--- src/rtl/tt_sweep_pkg.sv ---
// Shared definitions for the truth-table sweep sequencer: FSM states,
// sweep geometry constants and the vote helper.
package tt_sweep_pkg;

    localparam int ROWS        = 16;
    localparam int VOTES       = 3;
    localparam int SYNC_STAGES = 2;

    typedef enum logic [2:0] {
        ST_IDLE   = 3'd0,
        ST_DRIVE  = 3'd1,
        ST_SETTLE = 3'd2,
        ST_SAMPLE = 3'd3,
        ST_EVAL   = 3'd4,
        ST_DONE   = 3'd5
    } state_e;

    // Two-of-three vote, used to reject a single bad sample of the gate output.
    function automatic logic majority3(input logic [VOTES-1:0] v);
        return (v[0] & v[1]) | (v[0] & v[2]) | (v[1] & v[2]);
    endfunction

endpackage

--- src/rtl/tt_sweep_sequencer_sync_2ff.sv ---
// Two-flop synchronizer bringing the asynchronous gate output into the clk domain.
module sync_2ff
    import tt_sweep_pkg::*;
(
    input  logic clk_i,
    input  logic rst_i,
    input  logic async_i,
    output logic sync_o
);

    logic [SYNC_STAGES-1:0] stage_q;

    // Shift the raw input through the flop chain; reset clears every stage.
    always_ff @(posedge clk_i) begin
        if (rst_i) begin
            stage_q <= '0;
        end else begin
            stage_q <= {stage_q[SYNC_STAGES-2:0], async_i};
        end
    end

    assign sync_o = stage_q[SYNC_STAGES-1];

endmodule

--- src/rtl/tt_sweep_sequencer.sv ---
// Truth-table sweep sequencer: drives all 16 input rows of a 4-input gate,
// majority-samples its synchronized output per row, assembles the observed
// table and compares it with the expected one.
module tt_sweep_sequencer
    import tt_sweep_pkg::*;
#(
    parameter logic [15:0] EXPECTED_TT   = 16'hB8AD,
    parameter int          SETTLE_CYCLES = 8
) (
    input  logic        clk,
    input  logic        rst,
    input  logic        start,
    input  logic        circuit_out,
    output logic        in1,
    output logic        in2,
    output logic        in3,
    output logic        in4,
    output logic        busy,
    output logic        done,
    output logic        pass,
    output logic [15:0] observed_tt,
    output logic [15:0] mismatch
);

    localparam logic [7:0] SETTLE_LOAD = 8'(SETTLE_CYCLES);
    localparam logic [3:0] LAST_ROW    = 4'(ROWS - 1);
    localparam logic [1:0] LAST_VOTE   = 2'(VOTES - 1);

    state_e      state_q,     state_d;
    logic [3:0]  row_q,       row_d;
    logic [7:0]  settle_q,    settle_d;
    logic [1:0]  sampleCnt_q, sampleCnt_d;
    logic [2:0]  vote_q,      vote_d;
    logic [3:0]  drive_q,     drive_d;
    logic        busy_q,      busy_d;
    logic        done_q,      done_d;
    logic        pass_q,      pass_d;
    logic [15:0] obs_q,       obs_d;
    logic [15:0] mis_q,       mis_d;
    logic        syncedOut;

    sync_2ff u_sync (
        .clk_i   (clk),
        .rst_i   (rst),
        .async_i (circuit_out),
        .sync_o  (syncedOut)
    );

    // Next-state logic for the sweep FSM and all datapath registers.
    always_comb begin
        state_d     = state_q;
        row_d       = row_q;
        settle_d    = settle_q;
        sampleCnt_d = sampleCnt_q;
        vote_d      = vote_q;
        drive_d     = drive_q;
        busy_d      = busy_q;
        done_d      = 1'b0;
        pass_d      = pass_q;
        obs_d       = obs_q;
        mis_d       = mis_q;

        case (state_q)
            ST_IDLE: begin
                // busy is still high here only during the done pulse cycle,
                // so a start arriving then is dropped rather than queued.
                if (busy_q) begin
                    busy_d = 1'b0;
                end else if (start) begin
                    obs_d   = '0;
                    mis_d   = '0;
                    pass_d  = 1'b0;
                    row_d   = '0;
                    busy_d  = 1'b1;
                    state_d = ST_DRIVE;
                end
            end
            ST_DRIVE: begin
                drive_d  = row_q;
                settle_d = SETTLE_LOAD;
                state_d  = ST_SETTLE;
            end
            ST_SETTLE: begin
                settle_d = settle_q - 8'd1;
                if (settle_q == 8'd1) begin
                    sampleCnt_d = '0;
                    state_d     = ST_SAMPLE;
                end
            end
            ST_SAMPLE: begin
                vote_d      = {vote_q[1:0], syncedOut};
                sampleCnt_d = sampleCnt_q + 2'd1;
                if (sampleCnt_q == LAST_VOTE) begin
                    state_d = ST_EVAL;
                end
            end
            ST_EVAL: begin
                obs_d[LAST_ROW - row_q] = majority3(vote_q);
                if (row_q == LAST_ROW) begin
                    state_d = ST_DONE;
                end else begin
                    row_d   = row_q + 4'd1;
                    state_d = ST_DRIVE;
                end
            end
            ST_DONE: begin
                done_d  = 1'b1;
                mis_d   = obs_q ^ EXPECTED_TT;
                pass_d  = (obs_q == EXPECTED_TT);
                state_d = ST_IDLE;
            end
            default: begin
                state_d = ST_IDLE;
            end
        endcase
    end

    // State and output registers; reset discards any partial sweep.
    always_ff @(posedge clk) begin
        if (rst) begin
            state_q     <= ST_IDLE;
            row_q       <= '0;
            settle_q    <= '0;
            sampleCnt_q <= '0;
            vote_q      <= '0;
            drive_q     <= '0;
            busy_q      <= 1'b0;
            done_q      <= 1'b0;
            pass_q      <= 1'b0;
            obs_q       <= '0;
            mis_q       <= '0;
        end else begin
            state_q     <= state_d;
            row_q       <= row_d;
            settle_q    <= settle_d;
            sampleCnt_q <= sampleCnt_d;
            vote_q      <= vote_d;
            drive_q     <= drive_d;
            busy_q      <= busy_d;
            done_q      <= done_d;
            pass_q      <= pass_d;
            obs_q       <= obs_d;
            mis_q       <= mis_d;
        end
    end

    assign in1         = drive_q[3];
    assign in2         = drive_q[2];
    assign in3         = drive_q[1];
    assign in4         = drive_q[0];
    assign busy        = busy_q;
    assign done        = done_q;
    assign pass        = pass_q;
    assign observed_tt = obs_q;
    assign mismatch    = mis_q;

endmodule

--- config.mk ---
export PLATFORM = asap7
export DESIGN_NAME = tt_sweep_sequencer
export DESIGN_NICKNAME = d
export VERILOG_FILES = /design/src/rtl/tt_sweep_pkg.sv /design/src/rtl/tt_sweep_sequencer_sync_2ff.sv /design/src/rtl/tt_sweep_sequencer.sv
export SDC_FILE = /design/constraint.sdc
export NUM_CORES = 1
export LEC_CHECK = 0
export ABC_CLOCK_PERIOD_IN_PS = 430
export BUFFER_PORTS_ARGS = -buffer_cell BUFx2_ASAP7_75t_R
export CAP_MARGIN = 20
export CORE_MARGIN = 0.75
export CORE_UTILIZATION = 58
export CORNER = WC
export CTS_CLUSTER_SIZE = 25
export DETAILED_ROUTE_END_ITERATION = 16
export PLACE_DENSITY = 0.8
export RECOVER_POWER = 100
export SLEW_MARGIN = 20
export SYNTH_ARGS = -nofsm -noshare
export SYNTH_HDL_FRONTEND = slang
export SYNTH_SLANG_ARGS = --single-unit
--- constraint.sdc ---
# times in ps, capacitances in fF
create_clock -name clk -period 430 [get_ports clk]
set_clock_uncertainty 15 [all_clocks]
set_input_delay 43 -clock clk [delete_from_list [all_inputs] [get_ports clk]]
set_output_delay 43 -clock clk [all_outputs]
set_load 2 [all_outputs]
# After elaboration in Yosys (flattened, before gate mapping)

Index checks and enable logic that the tools add are counted.

Bits in registers: 61
Input bits: 4
Logic and storage cells: 75
Output and inout port bits: 39

Order comparisons: 2
Add/subtract/negate cells: 4
Bitwise operators: 6
Equality and inequality tests: 14
Muxes and demuxes: 26
Reduce and logical (&&, ||, !) cells: 11

Operators by type and width:

| operator                                                   | number |
|---|---|
| one-hot mux 16 bit (2 select lines)                        | 2 |
| 2-to-1 mux 16 bit                                          | 2 |
| bitwise mux 16 bit                                         | 1 |
| == test 16 bit, second input constant                      | 1 |
| one-hot mux 8 bit (2 select lines)                         | 1 |
| 2-to-1 mux 3 bit                                           | 5 |
| one-hot mux 3 bit (5 select lines)                         | 1 |
| 2-to-1 mux 4 bit                                           | 3 |
| != test 2 bit, second input constant                       | 5 |
| NOT 9 bit                                                  | 1 |
| == test 8 x 1 -> 1 bit, second input constant              | 1 |
| one-hot mux 4 bit (2 select lines)                         | 1 |
| AND reduction 4 bit                                        | 2 |
| nonzero test 2 bit                                         | 4 |
| subtractor 8 x 1 -> 8 bit, second input constant           | 1 |
| == test 3 x 2 -> 1 bit, second input constant              | 2 |
| == test 3 bit, second input constant                       | 2 |
| 2-to-1 mux 1 bit                                           | 6 |
| AND reduction 3 bit                                        | 2 |
| less-than comparator 4 x 5 -> 1 bit, second input constant | 1 |
| adder 4 x 1 -> 4 bit, second input constant                | 1 |
| demux 1 bit (select 4 bit)                                 | 1 |
| == test 4 bit, second input constant                       | 1 |
| >= comparator 4 x 1 -> 1 bit, second input constant        | 1 |
| 12 further kinds                                           | 15 |

# Longest topological paths before layout

Gate-level depths: netlist (run 1).

Word-level depth: 7
Depth in mapped cells: 7

# By module

Synthesis (run 1) repeated with hierarchy kept, for this count alone.

Cells, all modules: 336
Area, all modules: 42.588 µm²

Modules (own cells, without submodules):

| module             | cells an instance | area an instance (µm²) | instances |
|---|---|---|---|
| tt_sweep_sequencer | 330               | 41.670                 | 1 |
| sync_2ff           | 6                 | 0.919                  | 1 |

# Worst setup path after synthesis (run 1)

No wires, ideal clock.

Kind: flip-flop to flip-flop
From: reg state_q[1]
To: reg mis_q[8] (netlist: mismatch[8])
Stages on the path, launching flop included: 7
Path slack: 32.8 ps
Library setup time: 27.6 ps
Clock period less this slack: 397.2 ps
Arrival: 354.6 ps
Cell sequence: DFFHQNx1 -> INVx3 -> OR3x2 -> NOR2x2 -> BUFx6f -> AO32x1 -> BUFx2

Word-level cells in the longest chain between the ends: 3
Elaborated cells between the ends (all ways): 7
Classes of those cells: eq/ne: 3; mux: 1; reduce/logical: 3

RTL lines:

| what                                                                 | RTL line                  | RTL |
|---|---|---|
| from (decl)                                                          | tt_sweep_sequencer.sv:29  | `state_e state_q, state_d;` |
| from (signal assigned)                                               | tt_sweep_sequencer.sv:133 | `state_q <= state_d;` |
| == test 3 bit or logical NOT 3 bit (tied branches)                   | tt_sweep_sequencer.sv:63  | `case (state_q)` |
| nonzero test 2 bit (no source line) or != test 2 bit (tied branches) | n/a                       |  |
| AND reduction 3 bit (no source line)                                 | n/a                       |  |
| to (signal assigned)                                                 | tt_sweep_sequencer.sv:143 | `mis_q <= mis_d;` |
| to (decl)                                                            | tt_sweep_sequencer.sv:39  | `logic [15:0] mis_q, mis_d;` |

Parallel ways exist; a longest one is shown, timed or not.
A chain may end at the register's enable or synchronous reset.

# Worst setup path in the final report (run 1)

From: reg state_q[1]
To: reg obs_q[9] (netlist: observed_tt[9])

Word-level cells in the longest chain between the ends: 3
Elaborated cells between the ends (all ways): 7
Classes of those cells: eq/ne: 3; mux: 1; reduce/logical: 3

RTL lines:

| what                                                                 | RTL line                  | RTL |
|---|---|---|
| == test 3 bit or logical NOT 3 bit (tied branches)                   | tt_sweep_sequencer.sv:63  |  |
| nonzero test 2 bit (no source line) or != test 2 bit (tied branches) | n/a                       |  |
| AND reduction 3 bit (no source line)                                 | n/a                       |  |
| to (signal assigned)                                                 | tt_sweep_sequencer.sv:142 | `obs_q <= obs_d;` |
| to (decl)                                                            | tt_sweep_sequencer.sv:38  | `logic [15:0] obs_q, obs_d;` |

Parallel ways exist; a longest one is shown, timed or not.

==> results.json, run 1 <==
{
  "cts-resized-gates": 0,
  "syn_to_final_growth_pct": 10.8,
  "slew_viol_final": 0,
  "yosys_warnings": 1,
  "insertion_delay_ps": 97,
  "layout_common_cells": "BUFx2, DFFHQNx1, INVx1",
  "cts_buffers": 9,
  "fin_cells": 413,
  "vdd_drop_max_mv": 2.63,
  "fillerInstances": 357,
  "synth_seq_area_share": 0.432,
  "maxCapViolations": 0,
  "ys_ff_latch": 61,
  "dr.pass1.iters": 4,
  "cts_root_buffer": "BUFx2",
  "grt_max_degree": 27,
  "vias": 2869,
  "crit_chain": "BUFx3, NAND2x2, OR4x1, NOR2x1, AO21x2",
  "port_buffers": 42,
  "critPathSlowestCell": "DFFHQNx1",
  "rsz0062_at_grt": "false",
  "drtAntennaViolNets": 0,
  "ys.flop_type": "DFFHQNx1",
  "grt.overflow.total": 0,
  "cts_tree": "built",
  "wirelength_um": 734,
  "period_share": 0.963,
  "crit_buf_inv": 1,
  "htreeDepth": 3,
  "clockBufferDepth": 2,
  "vias_per_cell": 6.95,
  "placed_cells": 392,
  "n_antenna_cell": 0,
  "wl_per_cell_um": 1.78,
  "syn_inst": 322,
  "start_kind": "register",
  "coreArea_um2": 67.8,
  "drc": 0,
  "fmax_ghz": 2.41,
  "cp-end-kind": "register",
  "max_stage_delay_ps": 119,
  "nNetsFinal": 352,
  "die_x_um": 9.92,
  "setup_violations": 0,
  "yosysUniqueCellTypes": 32,
  "slew_headroom": 0.607,
  "worstPathMaxFanout": 7,
  "fin_setup_tns_ps": 0,
  "die_area_um2": 98.4,
  "final-hold-violation-count": 0,
  "powerDensity_nw_per_um2": 7380,
  "avgSynthCellArea_um2": 0.128,
  "hp-class": "primary input to register",
  "fin_crit_ps": 414,
  "p_leak_uw": 0.597,
  "layout_commonest_cell": "BUFx2",
  "track_usage": 0.0946,
  "place_congestion": 0.541,
  "drive_above_1_share": 0.371,
  "r2r_setup_slack_ps": 16,
  "drtIter0Drc": 102,
  "first_global_vias": 2682,
  "initial_core_util": 0.607,
  "synth_area_um2": 41.1,
  "syn_nets": 326,
  "crit_type": "register to register",
  "crit_arrival_ps": 473,
  "core.rowCount": 30,
  "fp.dieH_um": 9.92,
  "cp_top_family": "simple AND/OR/NAND/NOR gates",
  "clkSinkCount": 61,
  "clk_pin_slew_worst_paths_ps": 53,
  "async_reset_ff_frac": 0,
  "cp_data_required_time_ps": 489,
  "postCtsSetupRepairBufs": 0,
  "hpwl_um": 523,
  "worst_pin_slew_ps": 126,
  "status": "completed",
  "grt_pass1_wl_mm": 1.20,
  "pin_count": 43
}
worst reg2reg max path, delay by kind of cell (launching register included):
family	cells	stage delay, ps
and+or+nand+nor	3	165
buffers and inverters	1	50
DFF	1	119
AOI/OAI and AO/OA	1	46
layer usage:
metal,wire length (µm),track usage,vias up
M1,-,-,1145
M2,300,0.225,1507
M3,334,0.175,188
M4,76,0.0290,29
M5,22,0.0350,0
M6,0,0,0
M7,0,0,-
path summary, 6_finish.rpt:
path	startpoint	to	cells after the start
worst max-delay path	state_q[1]$_SDFFE_PP0P_	observed_tt[9]$_SDFFE_PP0P_	5
worst max register to register	state_q[1]$_SDFFE_PP0P_	observed_tt[9]$_SDFFE_PP0P_	5
worst min-delay path	circuit_out	u_sync.stage_q[0]$_SDFF_PP0_	4
worst min register to register	u_sync.stage_q[0]$_SDFF_PP0_	u_sync.stage_q[1]$_SDFF_PP0_	1
synth_stat cells, types with 6 or more instances:
| library cell | n | area share |
|---|---|---|
| AND4x1 | 7 | 0.017 |
| OR3x1 | 8 | 0.017 |
| NAND2x1 | 14 | 0.030 |
| OA211x2 | 24 | 0.068 |
| AND2x2 | 9 | 0.019 |
| AND3x1 | 12 | 0.026 |
| AO21x2 | 8 | 0.020 |
| BUFx2 | 35 | 0.062 |
| AO32x1 | 17 | 0.048 |
| NOR2x1 | 14 | 0.030 |
| AO21x1 | 9 | 0.019 |
| OA21x2 | 6 | 0.015 |
| DFFHQNx1 | 61 | 0.43 |
| OR4x1 | 8 | 0.020 |
| AOI211x1 | 6 | 0.026 |
| INVx1 | 54 | 0.057 |
registers in the layout, summed over array words and instances, names as in the netlist, 2 cells and up:
register	cells
u_sync.stage_q	2
mismatch	16
sampleCnt_q	2
row_q	4
settle_q	8
state_q	3
vote_q	3
observed_tt	16
drive_q	4
where the power goes:
group | switching, µW | leakage [µW] | total [µW] | internal, µW
registers | 11.6 | 0.156 | 162 | 150
clock network | 56.9 | 0.0291 | 99.5 | 42.5
logic | 40.6 | 0.412 | 75.2 | 34.2
total | 109 | 0.597 | 337 | 227
timing repair:
| action | in CTS | in global routing |
|---|---|---|
| hold endpoints to repair | 5 | 0 |
| setup endpoints to repair | 0 | 0 |
| hold buffers | 5 | 0 |
cells by family after synthesis:
kind of cell / count (synthesis) / synth area share
DFF: 61 / 0.432
adders and majority gates: 1 / 0.00319
buffers and inverters: 97 / 0.142
and+or+nand+nor: 85 / 0.201
AOI/OAI and AO/OA: 78 / 0.222
metrics by stage:
stage	hold slack [ps]	util	setup WS [ps]	total power, µW	area [µm²]
finish	7.54	0.673	15.8	337	45.6
detailed placement	60.0	0.639	26.0	242	43.3
global placement	58.6	0.639	31.2	241	43.3
global route	1.11	0.673	9.48	346	45.6
CTS	4.43	0.673	22.9	336	45.6
floorplan	37.6	-	32.8	237	41.1
area by class of cell:
cell class              instances  area, µm²  share of cell area
flip-flops and latches         61       17.8               0.390
multi-input cells             164       17.5               0.384
inverters                      55       2.43              0.0534
repair buffers                 57       4.18              0.0918
clock buffers                  10       1.09              0.0240
well taps                      60       1.75              0.0384
clock inverters                 6      0.831              0.0182
Power figures use the tool's default switching activity.
==> run 2: changes to the inputs <==
--- a/config.mk
+++ b/config.mk
@@ -9,11 +9,12 @@
 export BUFFER_PORTS_ARGS = -buffer_cell BUFx2_ASAP7_75t_R
 export CAP_MARGIN = 20
 export CORE_MARGIN = 0.75
-export CORE_UTILIZATION = 58
+export CORE_UTILIZATION = 59
 export CORNER = WC
+export CTS_BUF_LIST = BUFx4_ASAP7_75t_R
 export CTS_CLUSTER_SIZE = 25
 export DETAILED_ROUTE_END_ITERATION = 16
-export PLACE_DENSITY = 0.8
+export PLACE_DENSITY = 0.81
 export RECOVER_POWER = 100
 export SLEW_MARGIN = 20
 export SYNTH_ARGS = -nofsm -noshare
==> run 2 against run 1 <==
Effect of this change: core utilization fell by 0.21 points; wire length fell by 4.8%; critical path type unchanged; register-to-register slack improved by 26 ps; die area fell by 1.4%.
==> results.json, run 2 (synthesis results as in run 1) <==
{
  "status": "completed",
  "layout_commonest_cell": "DFFHQNx1",
  "core.rowCount": 30,
  "initial_core_util": 0.611,
  "htreeDepth": 3,
  "p_leak_uw": 0.590,
  "syn_to_final_growth_pct": 9.78,
  "first_global_vias": 2566,
  "wl_m4_um": 63,
  "cp_data_required_time_ps": 502,
  "drc": 0,
  "rsz0062_at_grt": "false",
  "fin_setup_tns_ps": 0,
  "grt_pass1_wl_mm": 1.15,
  "nNetsFinal": 353,
  "vias_per_cell": 6.86,
  "fin_cells": 414,
  "ff2ff_path_depth": 4,
  "postCtsSetupRepairBufs": 0,
  "max_stage_delay_ps": 105,
  "cp_top_family": "buffers and inverters",
  "wirelength_um": 699,
  "place_congestion": 0.545,
  "crit_arrival_ps": 461,
  "powerDensity_nw_per_um2": 7180,
  "track_usage": 0.0909,
  "crit_cells": 4,
  "fin_crit_ps": 388,
  "die_area_um2": 97.0,
  "grt.overflow.total": 0,
  "crit_type": "register to register",
  "drive_above_1_share": 0.367,
  "wl_m3_um": 307,
  "cts_root_buffer": "BUFx4",
  "cts_tree": "built",
  "critPathSlowestCell": "DFFHQNx1",
  "hold_depth": 4,
  "n_antenna_cell": 0,
  "drtAntennaViolNets": 0,
  "hp-class": "primary input to register",
  "cts_buffers": 9,
  "cp-end-kind": "register",
  "hpwl_um": 512,
  "fmax_ghz": 2.57,
  "routedLengthm2_um": 303,
  "dr.pass1.iters": 4,
  "worstPathMaxFanout": 17,
  "slew_viol_final": 0,
  "placed_cells": 393,
  "clockBufferDepth": 2,
  "setup_violations": 0,
  "clkSinkCount": 61,
  "drtIter0Drc": 115,
  "slew_headroom": 0.607,
  "wl_per_cell_um": 1.69,
  "final-hold-violation-count": 0,
  "port_buffers": 42,
  "layout_common_cells": "DFFHQNx1, BUFx2, INVx1",
  "coreArea_um2": 67.4,
  "maxCapViolations": 0,
  "crit_buf_inv": 2,
  "vias": 2838,
  "vdd_drop_max_mv": 1.77,
  "fp.dieH_um": 9.85,
  "pin_count": 43,
  "die_x_um": 9.85,
  "period_share": 0.903,
  "insertion_delay_ps": 90,
  "start_kind": "register",
  "crit_chain": "INVx1, OR3x2, BUFx2, AO33x2",
  "grt_max_degree": 25,
  "worst_pin_slew_ps": 126,
  "clk_pin_slew_worst_paths_ps": 32
}
==> run 2: cell count changes in the layout (fill, tap and decap cells not counted) <==
cell          delta
NAND2x1          +1
BUFx3            -2
INVx4            +3
BUFx24           -1
CKINVDCx5p33     -1
NAND2x2          -1
INVx1            +1
BUFx4            +9
INVx6            -2
BUFx2            -6
==> run 2: stage by stage <==
stage | util | total power, µW | hold WS, ps | setup slack [ps] | area (µm²)
after floorplan | - | 237 | 37.6 | 32.8 | 41.1
after global placement | 0.644 | 240 | 58.6 | 44.6 | 43.4
after detailed placement | 0.644 | 241 | 58.9 | 40.0 | 43.4
after CTS | 0.671 | 326 | 0.611 | 36.8 | 45.2
after global routing | 0.671 | 334 | 16.1 | 28.0 | 45.2
final | 0.671 | 324 | 19.5 | 41.6 | 45.2
==> run 2: layout make-up <==
type / count / area [µm²]
multi-input cells: 164 / 17.5
fillers: 348 / 22.2
clock inverters: 7 / 0.612
well taps: 60 / 1.75
clock buffers: 9 / 0.919
repair buffers: 58 / 4.23
flip-flops and latches: 61 / 17.8
inverters: 55 / 2.41
==> run 2: path summary, 6_finish.rpt <==
| path | start | end | slack [ps] |
|---|---|---|---|
| min reg2reg | u_sync.stage_q[0]$_SDFF_PP0_ | u_sync.stage_q[1]$_SDFF_PP0_ | 59 |
| min | circuit_out | u_sync.stage_q[0]$_SDFF_PP0_ | 19 |
| max reg2reg | state_q[1]$_SDFFE_PP0P_ | pass$_SDFFE_PP0P_ | 42 |
| max | state_q[1]$_SDFFE_PP0P_ | pass$_SDFFE_PP0P_ | 42 |
==> run 2: power by group <==
part           switching, µW  internal (µW)  total [µW]
Sequential              11.1            151         162
Clock                   53.0           36.1        89.1
Combinational           39.3           33.4        73.2
Total                    103            220         324
==> run 2: per-layer routing <==
layer | vias up | GRT usage | share of wire
M7 | - | 0 | 0
M6 | 0 | 0 | 0
M5 | 0 | 0.0413 | 0.034
M4 | 34 | 0.0267 | 0.090
M3 | 168 | 0.148 | 0.44
M2 | 1489 | 0.234 | 0.43
M1 | 1147 | - | -
==> run 2: what timing repair did <==
item                       CTS  global route
setup endpoints to repair    0             0
hold endpoints to repair     3             1
gates resized for setup      0             0
hold buffers                 4             1
==> run 2: worst reg2reg max path, stage delays in order (launching register included) <==
cell      delay, ps
DFFHQNx1        105
INVx1            57
OR3x2            73
BUFx2            61
AO33x2           77
==> run 3: changes to the inputs <==
--- a/config.mk
+++ b/config.mk
@@ -5,7 +5,7 @@
 export SDC_FILE = /design/constraint.sdc
 export NUM_CORES = 1
 export LEC_CHECK = 0
-export ABC_CLOCK_PERIOD_IN_PS = 430
+export ABC_CLOCK_PERIOD_IN_PS = 440
 export BUFFER_PORTS_ARGS = -buffer_cell BUFx2_ASAP7_75t_R
 export CAP_MARGIN = 20
 export CORE_MARGIN = 0.75
@@ -15,7 +15,6 @@
 export CTS_CLUSTER_SIZE = 25
 export DETAILED_ROUTE_END_ITERATION = 16
 export PLACE_DENSITY = 0.81
-export RECOVER_POWER = 100
 export SLEW_MARGIN = 20
 export SYNTH_ARGS = -nofsm -noshare
 export SYNTH_HDL_FRONTEND = slang
==> constraint.sdc (replaced) <==
# times in ps, capacitances in fF
create_clock -name clk -period 440 [get_ports clk]
set_clock_uncertainty 15 [all_clocks]
set_input_delay 44 -clock clk [delete_from_list [all_inputs] [get_ports clk]]
set_output_delay 44 -clock clk [all_outputs]
set_load 2 [all_outputs]
==> run 3 against run 2 <==
Effect of this change: hold slack got worse by 11 ps; sequential share of layout area rose by 0.24 points; critical path depth unchanged; register-to-register slack lost 17 ps; via count down 0.35%; global-route usage is essentially flat; maximum frequency decreased by 6.6%; combinational power is 4.6% lower; non-clock buffer count down 5; clock power is 2% lower; count of clock-buffer cells in the layout stayed put; worst setup slack got worse by 17 ps.
==> results.json, run 3 (synthesis results as in run 1) <==
{
  "track_usage": 0.0909,
  "fillerInstances": 372,
  "setup_violations": 0,
  "max_stage_delay_ps": 129,
  "crit_arrival_ps": 487,
  "pwr-share-comb": 0.220,
  "slew_viol_final": 0,
  "powerDensity_nw_per_um2": 7060,
  "holdWs_ps": 8.66,
  "cts_buffers": 9,
  "seqPwrFrac": 0.505,
  "n_antenna_cell": 0,
  "vdd_drop_max_mv": 1.60,
  "die_area_um2": 97.0,
  "crit_chain": "AND5x2, NOR2x2, OA211x2, AO21x2",
  "pin_count": 43,
  "clockBufferDepth": 2,
  "nNetsFinal": 348,
  "coreArea_um2": 67.4,
  "clkSinkCount": 61,
  "drtIter0Drc": 96,
  "htreeDepth": 3,
  "fin_crit_ps": 416,
  "first_global_vias": 2598,
  "routedLengthm2_um": 295,
  "period_share": 0.945,
  "syn_to_final_growth_pct": 9.11,
  "initial_core_util": 0.611,
  "layout_common_cells": "DFFHQNx1, INVx1, BUFx2",
  "start_kind": "register",
  "grt_max_degree": 28,
  "port_buffers": 42,
  "wirelength_um": 701,
  "hp-class": "primary input to register",
  "cp-end-kind": "register",
  "final-hold-violation-count": 0,
  "layout_commonest_cell": "DFFHQNx1",
  "clk_pin_slew_worst_paths_ps": 32,
  "maxCapViolations": 0,
  "drive_above_1_share": 0.364,
  "stdcell_area_um2": 44.9,
  "vias_per_cell": 6.91,
  "fin_setup_tns_ps": 0,
  "wl_m4_um": 63,
  "cts_root_buffer": "BUFx4",
  "hpwl_um": 515,
  "fmax_ghz": 2.40,
  "wl_per_cell_um": 1.71,
  "cp_data_required_time_ps": 511,
  "sw_frac_of_total": 0.322,
  "clkPwrFrac": 0.275,
  "power_uw": 317,
  "grt.overflow.total": 0,
  "crit_type": "register to register",
  "wl_m3_um": 318,
  "critPathSlowestCell": "DFFHQNx1",
  "postCtsSetupRepairBufs": 0,
  "cp-startpoint": "state_q[1]$_SDFFE_PP0P_",
  "p_int_uw": 214,
  "worst_pin_slew_ps": 177,
  "p_sw_uw": 102,
  "insertion_delay_ps": 91,
  "core.rowCount": 30,
  "vias": 2828,
  "hold_start": "rst",
  "rr_startpoint": "state_q[1]$_SDFFE_PP0P_",
  "dr.pass1.iters": 4,
  "p_leak_uw": 0.587,
  "rsz0062_at_grt": "false",
  "fp.dieH_um": 9.85,
  "fin_cells": 409,
  "status": "completed",
  "drc": 0,
  "slew_headroom": 0.447,
  "worstPathMaxFanout": 27,
  "placed_area_um2": 43.1,
  "grt_pass1_wl_mm": 1.15,
  "placed_cells": 389,
  "cts_tree": "built",
  "die_x_um": 9.85,
  "drtAntennaViolNets": 0,
  "place_congestion": 0.558
}
-- run 3: worst max-delay path, delay by kind of cell (launching register included) --
| kind | cells | cell delay (ps) |
|---|---|---|
| simple gates | 2 | 143 |
| compound gates | 2 | 122 |
| flops | 1 | 129 |
-- run 3: power groups by stage --
stage / combinational (µW) / sequential [µW] / clock (µW)
final: 69.8 / 160 / 87.1
after global routing: 73.8 / 161 / 91.4
after CTS: 69.3 / 160 / 87.2
after detailed placement: 68.5 / 165 / 0
after global placement: 67.9 / 165 / 0
after floorplan: 69.1 / 163 / 0
-- run 3: cell type report --
class / count / area (µm²) / share of cell area
flip-flops and latches: 61 / 17.8 / 0.396
multi-input cells: 164 / 17.5 / 0.390
repair buffers: 53 / 3.86 / 0.0861
inverters: 55 / 2.43 / 0.0542
well taps: 60 / 1.75 / 0.0390
clock buffers: 9 / 0.919 / 0.0205
clock inverters: 7 / 0.612 / 0.0136
-- run 3: final timing paths --
check	end	depth (start not counted)	slack [ps]
max reg2reg	observed_tt[10]$_SDFFE_PP0P_	4	24
min reg2reg	u_sync.stage_q[1]$_SDFF_PP0_	1	59
min	u_sync.stage_q[1]$_SDFF_PP0_	3	9
max	observed_tt[10]$_SDFFE_PP0P_	4	24
-- run 3: repair_timing --
action / CTS / global route
endpoints found under the hold margin: 2 / 1
hold buffers: 3 / 1
resized for setup: 0 / 0
endpoints found under the setup margin: 0 / 0
-- run 3: through the flow --
step	worst slack, ps	utilization
4_1_cts	27.1	0.665
6_report	24.1	0.666
3_5_place_dp	31.5	0.639
3_3_place_gp	37.9	0.639
2_1_floorplan	42.8	-
5_1_grt	14.9	0.666
-- run 3: per-layer routing --
layer	part of all wire	GRT usage
M6	0	0
M5	0.034	0.0383
M4	0.090	0.0262
M2	0.42	0.220
M7	0	0
M3	0.45	0.162
